--- config.mk ---
export PLATFORM = ihp-sg13g2
export DESIGN_NAME = seq_bit_serializer
export DESIGN_NICKNAME = d
export VERILOG_FILES = /design/src/rtl/seq_bit_serializer.sv
export SDC_FILE = /design/constraint.sdc
export NUM_CORES = 1
export LEC_CHECK = 0
export ABC_AREA = 1
export BUFFER_PORTS_ARGS = -buffer_cell sg13g2_buf_4
export CAP_MARGIN = 20
export CORE_AREA = 25 25 88 91
export DETAILED_ROUTE_END_ITERATION = 8
export DIE_AREA = 0 0 113 116
export PLACE_DENSITY_LB_ADDON = 0.12
export SLEW_MARGIN = 20
export SYNTH_ARGS = -nofsm -noshare
export SYNTH_HDL_FRONTEND = slang
export SYNTH_SLANG_ARGS = --single-unit
--- constraint.sdc ---
create_clock -name clk -period 1.5 [get_ports clk]
set_input_delay 0.225 -clock clk [delete_from_list [all_inputs] [get_ports clk]]
set_output_delay 0.225 -clock clk [all_outputs]
set_load 0.02 [all_outputs]
--- src/rtl/seq_bit_serializer.sv ---
// seq_bit_serializer
// Parallel-to-serial front end for a serial "0010" sequence detector.
// Words arrive over a valid/ready handshake and leave one bit per clock.
// A one-entry holding register lets consecutive words stream with no gap.
// Between words the serial line rests at IDLE_BIT.
module seq_bit_serializer #(
  parameter int   DATA_W    = 8,
  parameter bit   MSB_FIRST = 1'b1,
  parameter logic IDLE_BIT  = 1'b1
) (
  input  logic              clk,
  input  logic              rst_n,
  input  logic [DATA_W-1:0] s_data,
  input  logic              s_valid,
  output logic              s_ready,
  output logic              ser_out,
  output logic              ser_active,
  output logic              word_done
);

  localparam int CNT_W = (DATA_W > 1) ? $clog2(DATA_W) : 1;
  localparam logic [CNT_W-1:0] LAST_CNT = CNT_W'(DATA_W - 1);

  typedef enum logic {
    IDLE  = 1'b0,
    SHIFT = 1'b1
  } state_t;

  state_t              state_q, state_d;
  logic [DATA_W-1:0]   shreg_q, shreg_d;
  logic [CNT_W-1:0]    bitcnt_q, bitcnt_d;
  logic [DATA_W-1:0]   hold_data_q, hold_data_d;
  logic                hold_full_q, hold_full_d;

  logic                accept;
  logic                last_bit;
  logic [DATA_W-1:0]   shreg_shifted;

  // Ready depends only on registered state and reset, never on s_valid.
  assign s_ready  = rst_n && !hold_full_q;
  assign accept   = s_valid && s_ready;
  assign last_bit = (state_q == SHIFT) && (bitcnt_q == LAST_CNT);

  // Outputs are decoded purely from registers, so they are glitch-free.
  assign ser_active = (state_q == SHIFT);
  assign word_done  = last_bit;
  assign ser_out    = (state_q == SHIFT)
                      ? (MSB_FIRST ? shreg_q[DATA_W-1] : shreg_q[0])
                      : IDLE_BIT;

  // Move the shift register one place toward whichever end is being sent.
  always_comb begin
    shreg_shifted = shreg_q;
    if (MSB_FIRST) begin
      shreg_shifted = {shreg_q[DATA_W-2:0], 1'b0};
    end else begin
      shreg_shifted = {1'b0, shreg_q[DATA_W-1:1]};
    end
  end

  // Next-state logic: load, shift, hand off the held word, or fall idle.
  always_comb begin
    state_d     = state_q;
    shreg_d     = shreg_q;
    bitcnt_d    = bitcnt_q;
    hold_data_d = hold_data_q;
    hold_full_d = hold_full_q;

    case (state_q)
      IDLE: begin
        // The holding register is bypassed when nothing is shifting.
        if (accept) begin
          shreg_d  = s_data;
          bitcnt_d = '0;
          state_d  = SHIFT;
        end
      end

      SHIFT: begin
        if (!last_bit) begin
          shreg_d  = shreg_shifted;
          bitcnt_d = bitcnt_q + CNT_W'(1);
          if (accept) begin
            hold_data_d = s_data;
            hold_full_d = 1'b1;
          end
        end else if (hold_full_q) begin
          // s_ready is low here, so no accept can collide with the handoff.
          shreg_d     = hold_data_q;
          hold_full_d = 1'b0;
          bitcnt_d    = '0;
        end else if (accept) begin
          shreg_d  = s_data;
          bitcnt_d = '0;
        end else begin
          state_d = IDLE;
        end
      end

      default: begin
        state_d = IDLE;
      end
    endcase
  end

  // State registers; reset discards both the shifting and the held word.
  always_ff @(posedge clk) begin
    if (!rst_n) begin
      state_q     <= IDLE;
      shreg_q     <= '0;
      bitcnt_q    <= '0;
      hold_data_q <= '0;
      hold_full_q <= 1'b0;
    end else begin
      state_q     <= state_d;
      shreg_q     <= shreg_d;
      bitcnt_q    <= bitcnt_d;
      hold_data_q <= hold_data_d;
      hold_full_q <= hold_full_d;
    end
  end

endmodule

==> results of run 1 <==
==> cells by family after synthesis <==
| family | after synthesis | synth area share (%) |
|---|---|---|
| compound gates | 26 | 11.3 |
| buf+inv | 16 | 6.17 |
| flops | 21 | 49.3 |
| other cells | 1 | 0.348 |
| simple gates | 86 | 32.9 |
==> metal layers <==
layer | track usage, % | wire length [µm] | up-vias
Metal1 | - | - | 568
Metal2 | 10.7 | 1940 | 439
Metal3 | 6.69 | 1620 | 32
Metal4 | 0 | 136 | 0
Metal5 | 0 | 0 | -
==> layout by cell type, fill, tap and decap left out <==
cell type	n
and2_1	1
nor2_2	2
tiehi	21
a21oi_1	23
buf_1	10
dfrbpq_1	21
nand3_1	16
nor2b_2	1
buf_2	5
buf_4	14
nor2b_1	1
inv_1	12
o21ai_1	3
nand2b_1	1
nor3_1	4
nor2_1	16
nand2_1	42
nand2_2	2
==> layout make-up <==
class,instances,area [µm²]
inverter,9,49.0
tie,21,152
multi-input combinational,112,922
clock inverter,3,16.3
timing repair buffer,24,276
sequential,21,1030
fill,216,1520
clock buffer,5,45.4
==> through the flow <==
step | hold slack [ns] | cells | instance area [µm²]
final | 0.209 | 195 | 2490
after floorplan | 0.279 | 170 | 2230
after global placement | 0.293 | 187 | 2430
after detailed placement | 0.294 | 187 | 2430
after CTS | 0.200 | 195 | 2490
after global routing | 0.169 | 195 | 2490
==> path summary, 6_finish.rpt <==
kind / startpoint / endpoint / cells past startpoint
setup / recovery: bitcnt_q[0] / hold_data_q[5] / 6
hold / removal: s_data[3] / hold_data_q[3] / 3
setup reg to reg: bitcnt_q[0] / hold_data_q[5] / 6
hold reg to reg: hold_data_q[3] / hold_data_q[3] / 2
==> worst reg2reg max path, stage by stage (launching register included) <==
cell	delay, ns
dfrbpq_1	0.25
nand3_1	0.19
and2_1	0.17
buf_1	0.18
nand2_2	0.14
nand2_1	0.07
a21oi_1	0.08
==> flip-flops by register name (all words and copies together) (netlist names) <==
signal,flops
bitcnt_q,3
hold_data_q,8
hold_full_q,1
ser_active,1
shreg_q,8
==> power groups by stage <==
stage	logic, W	registers, W	clock network (W)
finish	0.0000931	0.000785	0.000192
global route	0.000104	0.000784	0.000232
CTS	0.0000929	0.000785	0.000201
detailed placement	0.0000921	0.000799	0
global placement	0.0000911	0.000799	0
floorplan	0.0000600	0.000797	0
==> synth_stat cells <==
cell type,count,area (µm²)
nand2_1,42,305
a21oi_1,23,209
dfrbpq_1,21,1030
nand3_1,16,145
nor2_1,16,116
inv_1,9,49.0
nor3_1,4,36.3
buf_2,3,27.2
o21ai_1,3,27.2
buf_1,2,14.5
nand2_2,2,21.8
nor2_2,2,21.8
and2_1,1,9.07
buf_4,1,14.5
buf_8,1,23.6
nand2b_1,1,9.07
nor2b_1,1,9.07
nor2b_2,1,12.7
tiehi,1,7.26
==> results by group, run 1 <==
Clocking
  – CTS tree: built
  – Max Root-Sink Buffers: 2
  – Worst skew pair latency: 0.20 ns
  – Worst-path clk slew: 0.06 ns
  – Clock Sinks: 21
  – Cts hold-fix bufs: 0
  – Post-CTS Resized: 0
  – Total CTS buffers: 5
  – Post-CTS setup buffers: 0
  – H-tree depth: 2
  – Clock root cell: buf_2

Global route
  – Overflow after GRT: 0
  – Vias in the first global route: 1005
  – Global-route wire length before repair: 5.99 mm
  – Pin count of the biggest net entering global routing: 9
  – GRT Util Overall: 4.24%
  – Initial antenna violation count: 0

Power and ir drop
  – Comb power frac: 8.7%
  – Net Switching: 0.000184 W
  – Total power: 0.00107 W
  – Clock Power Share: 18.0%
  – Peak VDD IR: 4.49 mV
  – Static Leak: 104 nW
  – Internal power: 0.000886 W
  – PD cells: 430 mW/mm²
  – Seq pwr share: 73.3%
  – Sw Share: 17.2%

Routing
  – Post-DR wirelength/cell: 19.0 µm
  – Final wirelength: 3.70 mm
  – Final ANT Viol Nets: 0
  – Router iterations before antenna repair: 4
  – Initial drt markers: 67
  – Detailed-route via count: 1039
  – Drt drc: 0
  – Vias per inst: 5.33

STA
  – Fin worst setup slack: 0.305 ns
  – Peak Freq: 837 MHz
  – Setup-violating endpoint count in the final report: 0
  – Setup TNS: 0 ns
  – Final Skew: 0.00648 ns
  – Max-fanout violation count: 0
  – Crit share post-route: 79.7%
  – Min Clock Period, post-route: 1.20 ns
  – Final Max Tran Viols: 0
  – Final hold violations: 0
  – Max_slew headroom: 92.7%
  – RSZ-0062 raised after global routing: false
  – Tightest Pin Transition: 0.183 ns

Place
  – Final HPWL DP: 2.82 mm
  – IO buf count: 14
  – Routability Congestion: 0.505
  – Dpl ws: 0.321 ns

Setup path
  – CP Class: register to register
  – Crit path buf inv count: 1
  – CP delay by family, top: simple AND/OR/NAND/NOR gates
  – Crit-path cells: nand3_1 -> and2_1 -> buf_1 -> nand2_2 -> nand2_1 -> a21oi_1
  – Worst EP arrival: 1.27 ns
  – Crit path capture type: register
  – Reg2reg setup slack: 0.30 ns
  – WP data required: 1.57 ns
  – Crit Path Max Fanout: 8
  – Max stage delay on crit path: 0.25 ns
  – CP Launch Type: register
  – Crit path max-delay cell type: dfrbpq_1

Run status
  – Status: complete, no violations

Min path
  – Hold/Removal Path Class: input port to register

Yosys
  – Mapped Cells: 150
  – Syn_area_per_cell: 13.9 µm²
  – #FFs+latches synth: 21
  – Warnings, synthesis: 1
  – Sequential area share after synthesis: 49.3%
  – Unique masters post-synth: 19
  – Post-Syn Area: 0.00209 mm²

Flow run
  – Max-cap violation count: 0

Layout
  – Share of layout cells above drive strength 1: 12.3%
  – Final core utilization: 62.1%
  – P&R area growth vs syn: 19.3%
  – ANT cells: 0
  – Nets: 205

Floorplan
  – Die Height: 116 µm
  – Starting Density: 52.0%
  – Die area: 0.0131 mm²
  – Tap cells: 0
  – Num rows: 17
  – Die Span X: 113 µm
  – IO Pins: 15
  – Placeable core area: 0.00401 mm²
Power figures use the tool's default switching activity.
==> run 2: changes to the inputs <==
--- a/config.mk
+++ b/config.mk
@@ -8,9 +8,9 @@
 export ABC_AREA = 1
 export BUFFER_PORTS_ARGS = -buffer_cell sg13g2_buf_4
 export CAP_MARGIN = 20
-export CORE_AREA = 25 25 88 91
+export CORE_MARGIN = 25
+export CORE_UTILIZATION = 51
 export DETAILED_ROUTE_END_ITERATION = 8
-export DIE_AREA = 0 0 113 116
 export PLACE_DENSITY_LB_ADDON = 0.12
 export SLEW_MARGIN = 20
 export SYNTH_ARGS = -nofsm -noshare
==> constraint.sdc (replaced) <==
create_clock -name clk -period 1 [get_ports clk]
set_input_delay 0.15 -clock clk [delete_from_list [all_inputs] [get_ports clk]]
set_output_delay 0.15 -clock clk [all_outputs]
set_load 0.02 [all_outputs]
==> run 2 against run 1 <==
The flow now finishes with violations (negative setup slack); clock power is 61% higher; sequential power grew 49%; sequential cell count did not move; first-iteration DRC count increased by 34%; non-clock buffer count is 19 higher; register-to-register slack got worse by 0.30 ns; count of clock-buffer cells in the layout stayed put; final area up 16%; largest power group unchanged.
==> results by group, run 2 (synthesis gave the netlist of run 1 again) <==
STA
  – Min Clock Period, post-route: 1.03 ns
  – Final Skew: 0.00992 ns
  – RSZ-0062 raised after global routing: true
  – Tightest Pin Transition: 0.204 ns
  – Worst hold margin: 0.124 ns
  – Setup-violating endpoint count in the final report: 1
  – Crit share post-route: 103%
  – Max-fanout violation count: 0
  – Final Max Tran Viols: 0
  – Final hold violations: 0
  – Max_slew headroom: 91.9%
  – Fin worst setup slack: -0.0266 ns
  – Peak Freq: 974 MHz

Setup path
  – CP Launch Type: register
  – Reg-to-reg critical path endpoint: shreg_q[1]
  – Crit Path Max Fanout: 3
  – CP Class: register to output port
  – Crit path capture type: output port
  – Crit Reg-Reg Startpoint: bitcnt_q[0]
  – WP data required: 0.85 ns
  – Worst Reg-to-Reg Cells: 9
  – Worst EP arrival: 0.88 ns
  – Reg2reg setup slack: 0 ns

Layout
  – Nets: 224
  – ANT cells: 0
  – Share of layout cells above drive strength 1: 33.6%
  – Commonest cells after routing, fill and taps aside: nand2_1 (30), tiehi (21), dfrbpq_1 (19)
  – Commonest non-fill, non-tap cell in the layout: nand2_1
  – P&R area growth vs syn: 37.9%
  – Largest registers: hold_data_q (8), shreg_q (8), bitcnt_q (3)
  – Final core utilization: 75.1%

Clocking
  – H-tree depth: 2
  – Clock Sinks: 21
  – Worst-path clk slew: 0.07 ns
  – Total CTS buffers: 5
  – Clock root cell: buf_2
  – Worst skew pair latency: 0.21 ns
  – CTS tree: built
  – Max Root-Sink Buffers: 2

Routing
  – Router iterations before antenna repair: 4
  – Detailed-route via count: 1184
  – Final ANT Viol Nets: 0
  – Drt drc: 0
  – Post-DR wirelength/cell: 20.7 µm
  – Initial drt markers: 90
  – Final wirelength: 4.44 mm
  – Vias per inst: 5.53

Place
  – Dpl ws: -0.00253 ns
  – IO buf count: 14
  – Final HPWL DP: 2.99 mm
  – Routability Congestion: 0.513

Global route
  – Global-route wire length before repair: 6.84 mm
  – Overflow after GRT: 0
  – Vias in the first global route: 1161
  – GRT Util Overall: 4.91%
  – Initial antenna violation count: 0
  – Pin count of the biggest net entering global routing: 9

Run status
  – Status: finished, violations left
  – Failing checks: negative setup slack

Min path
  – Worst hold path depth: 3
  – Worst Hold Launch: s_data[6]
  – Hold endpoint: hold_data_q[6]
  – Hold/Removal Path Class: input port to register

Floorplan
  – IO Pins: 15
  – Die Height: 114 µm
  – Placeable core area: 0.00383 mm²
  – Tap cells: 0
  – Die Span X: 114 µm
  – Starting Density: 54.5%
  – Die area: 0.0130 mm²
  – Num rows: 16

Power and ir drop
  – Static Leak: 77.2 nW
  – PD cells: 583 mW/mm²
  – Peak VDD IR: 4.48 mV

Flow run
  – Max-cap violation count: 0
-- run 2: changes by cell type in the layout (fill, tap and decap cells not counted), sizes merged --
cell  delta
buf     +19
-- run 2: repair_timing --
| action | 4_1_cts | 5_1_grt |
|---|---|---|
| setup buffers | 7 | 6 |
| hold buffers | 0 | 0 |
| gates resized for setup | 15 | 31 |
| endpoints found under the setup margin | 10 | 22 |
| cloned | 0 | 0 |
| pin swaps | 5 | 12 |
-- run 2: cell type report --
| cell class | count | area (µm²) |
|---|---|---|
| multi-input combinational | 112 | 1030 |
| sequential | 21 | 1030 |
| fill | 184 | 954 |
| clock inverter | 3 | 16.3 |
| timing repair buffer | 43 | 548 |
| clock buffer | 5 | 45.4 |
| tie | 21 | 152 |
| inverter | 9 | 52.6 |
-- run 2: layer usage --
layer,track usage [%],wire length [µm],vias to the layer above
Metal1,-,-,611
Metal3,7.62,1890,55
Metal5,0,14,-
Metal4,0.0374,286,4
Metal2,12.6,2250,514
-- run 2: worst max path at each step --
stage / from / endpoint / cells past startpoint
2_1_floorplan: ser_active / shreg_q[1] / 6
3_3_place_gp: bitcnt_q[1] / shreg_q[0] / 6
3_5_place_dp: bitcnt_q[1] / shreg_q[2] / 6
4_1_cts: bitcnt_q[1] / hold_data_q[7] / 7
5_1_grt: bitcnt_q[0] / word_done / 5
6_report: bitcnt_q[0] / word_done / 5
-- run 2: where the power goes --
group	switching, W	internal [W]
clock	0.000199	0.000109
combinational	0.000105	0.0000903
sequential	0.0000124	0.00116
total	0.000316	0.00136
-- run 2: stage by stage --
step                      setup TNS, ns  instances  area (µm²)  total power (W)
after floorplan                       0        170        2230          0.00129
final                           -0.0266        214        2880          0.00168
after global placement                0        193        2500          0.00134
after global routing             -0.920        214        2880          0.00174
after CTS                       -0.0674        208        2680          0.00165
after detailed placement       -0.00253        193        2500          0.00135
-- run 2: critical path, cell delays in order (launching register included) --
cell	delay, ns
dfrbpq_1	0.21
nand3_1	0.12
buf_1	0.11
nor2_2	0.07
buf_2	0.09
buf_8	0.07
==> run 3: changes to the inputs <==
--- a/config.mk
+++ b/config.mk
@@ -5,7 +5,6 @@
 export SDC_FILE = /design/constraint.sdc
 export NUM_CORES = 1
 export LEC_CHECK = 0
-export ABC_AREA = 1
 export BUFFER_PORTS_ARGS = -buffer_cell sg13g2_buf_4
 export CAP_MARGIN = 20
 export CORE_MARGIN = 25
==> run 3 against run 2 <==
The run now ends clean; final area fell by 10%; synthesized cell count fell by 24%; count of clock-buffer cells in the layout did not move; largest cell class unchanged.
==> results by group, run 3 <==
Power and ir drop
  – Total power: 0.00166 W
  – Net Switching: 0.000287 W
  – Clock Power Share: 18.0%
  – PD cells: 642 mW/mm²
  – Internal power: 0.00137 W
  – Seq pwr share: 71.5%
  – Peak VDD IR: 6.11 mV
  – Static Leak: 90.5 nW
  – Comb power frac: 10.5%
  – Sw Share: 17.3%

Routing
  – Drt drc: 0
  – Router iterations before antenna repair: 4
  – Initial drt markers: 62
  – Vias per inst: 5.53
  – Post-DR wirelength/cell: 22.9 µm
  – DR WL Metal4: 53 µm
  – Metal3 Wirelength: 1.52 mm
  – Final wirelength: 3.88 mm
  – WL Metal2: 2.30 mm
  – Detailed-route via count: 935
  – Final ANT Viol Nets: 0

Yosys
  – #FFs+latches synth: 21
  – Post-Syn Area: 0.00206 mm²
  – Mapped Cells: 114
  – Post-synth top cells: dfrbpq_1 (21), mux2_1 (16), and2_1 (11), nand2_1 (11)
  – Top cell type's share of synthesized area: 50.0%
  – Leading area contributor after synthesis: dfrbpq_1
  – Main synth FF type: dfrbpq_1
  – Cell with the most instances after synthesis: dfrbpq_1
  – Unique masters post-synth: 24
  – Sequential area share after synthesis: 50.0%
  – Synth top area cells: dfrbpq_1 (50%), mux2_1 (14%), and2_1 (4.8%), a21oi_1 (4.4%), nand3_1 (4.4%)
  – Warnings, synthesis: 1
  – Syn_area_per_cell: 18.1 µm²

Place
  – Routability Congestion: 0.485
  – Final HPWL DP: 2.89 mm
  – Dpl ws: -0.0251 ns
  – IO buf count: 14

Min path
  – Worst Hold Launch: rst_n
  – Worst hold path depth: 2
  – Hold endpoint: ser_active
  – Hold/Removal Path Class: input port to register

Run status
  – Status: complete, no violations

Clocking
  – Clock root cell: buf_2
  – H-tree depth: 2
  – Total CTS buffers: 5
  – Worst skew pair latency: 0.20 ns
  – Cts hold-fix bufs: 0
  – Max Root-Sink Buffers: 2
  – Worst-path clk slew: 0.07 ns
  – Clock Sinks: 21
  – CTS tree: built

STA
  – Max_slew headroom: 93.4%
  – Fin worst setup slack: 0.0209 ns
  – RSZ-0062 raised after global routing: true
  – Setup-violating endpoint count in the final report: 0
  – Crit share post-route: 97.9%
  – Final Skew: 0.0133 ns
  – Max-fanout violation count: 0
  – Tightest Pin Transition: 0.164 ns
  – Min Clock Period, post-route: 0.979 ns
  – Final Max Tran Viols: 0
  – Final hold violations: 0
  – Peak Freq: 1020 MHz

Global route
  – Global-route wire length before repair: 6.29 mm
  – Busiest layer in global routing: Metal2
  – Initial antenna violation count: 0
  – GRT Util Overall: 4.53%
  – Metal2 Track Usage GR: 12.1%
  – GR Layer Usage Metal4: 0%
  – Vias in the first global route: 999
  – Overflow after GRT: 0
  – Pin count of the biggest net entering global routing: 9
  – GR Util Metal3: 6.68%

Layout
  – Commonest cells after routing, fill and taps aside: tiehi (21), dfrbpq_1 (17), mux2_1 (16)
  – ANT cells: 0
  – Commonest non-fill, non-tap cell in the layout: tiehi
  – Largest registers: hold_data_q (8), shreg_q (8), bitcnt_q (3)
  – Nets: 179
  – # fillers: 189
  – P&R area growth vs syn: 25.4%
  – Share of layout cells above drive strength 1: 20.7%

Setup path
  – Reg2reg setup slack: 0.03 ns
  – Worst EP arrival: 0.83 ns
  – CP Class: register to output port
  – Crit Path Max Fanout: 7
  – Crit Reg-Reg Startpoint: bitcnt_q[0]
  – Worst Reg-to-Reg Cells: 5
  – WP data required: 0.85 ns
  – Crit path capture type: output port
  – Reg-to-reg critical path endpoint: bitcnt_q[0]
  – CP Launch Type: register

Floorplan
  – Die Span X: 114 µm
  – Placeable core area: 0.00380 mm²
  – Starting Density: 54.2%
  – Die area: 0.0129 mm²
  – IO Pins: 15
  – Die Height: 114 µm
  – Num rows: 16
  – Tap cells: 0

Flow run
  – Max-cap violation count: 0
==> run 3: repair_timing <==
item                                    CTS  global route
pin swaps                                 2             7
endpoints found under the setup margin    9            21
setup buffers                             5             0
gates resized for setup                   7             7
==> run 3: final cells by class <==
| class | instances | area [µm²] | area share, % |
|---|---|---|---|
| Inverter | 1 | 5.44 | 0.211 |
| Clock buffer | 5 | 45.4 | 1.76 |
| Sequential cell | 21 | 1040 | 40.1 |
| Multi-Input combinational cell | 82 | 925 | 35.8 |
| Clock inverter | 3 | 16.3 | 0.632 |
| Tie cell | 21 | 152 | 5.90 |
| Timing Repair Buffer | 36 | 401 | 15.5 |
==> run 3: power by group through the flow <==
stage                     Combinational (W)  Clock [W]  Sequential [W]
after CTS                          0.000172   0.000308         0.00118
after global routing               0.000193   0.000338         0.00119
final                              0.000175   0.000298         0.00119
after detailed placement           0.000168          0         0.00121
after global placement             0.000165          0         0.00120
after floorplan                    0.000106          0         0.00120
==> run 3: logic make-up after synthesis <==
kind of cell / count (synthesis) / share of synthesized area, %
muxes: 16 / 14.1
DFF: 21 / 50.0
AOI/OAI and AO/OA: 21 / 10.6
xor gates and xnor gates: 2 / 1.41
and+or+nand+nor: 43 / 18.5
buffers and inverters: 10 / 5.11
other: 1 / 0.352
==> run 3: worst max-delay path by stage <==
| stage | cells after the start | start | slack (ns) | endpoint |
|---|---|---|---|---|
| floorplan | 6 | bitcnt_q[0] | 0.04 | shreg_q[1] |
| global placement | 6 | s_valid | 0.03 | hold_data_q[0] |
| detailed placement | 4 | bitcnt_q[0] | -0.03 | shreg_q[1] |
| CTS | 4 | bitcnt_q[2] | -0.003 | word_done |
| global route | 4 | bitcnt_q[2] | -0.05 | shreg_q[6] |
| finish | 3 | ser_active | 0.02 | word_done |
==> run 3: routing by layer <==
layer	vias up	share of wire (%)
Metal5	-	0
Metal4	0	1.4
Metal3	20	39
Metal2	419	59
Metal1	496	-
==> run 3: stage by stage <==
stage	cell area (µm²)	hold slack, ns	std cells	util, %	TNS [ns]
6_report	2580	0.125	169	67.9	0
5_1_grt	2580	0.119	169	67.9	-0.529
4_1_cts	2570	0.124	169	67.5	-0.00318
3_5_place_dp	2450	0.312	156	64.5	-0.0969
3_3_place_gp	2450	0.306	156	64.5	0
2_1_floorplan	2200	0.279	134	-	0
==> run 3: worst max-delay path: stages (launching register included) <==
cell and delay, ns:
dfrbpq_1 0.27, buf_2 0.15, and2_2 0.13, buf_8 0.08
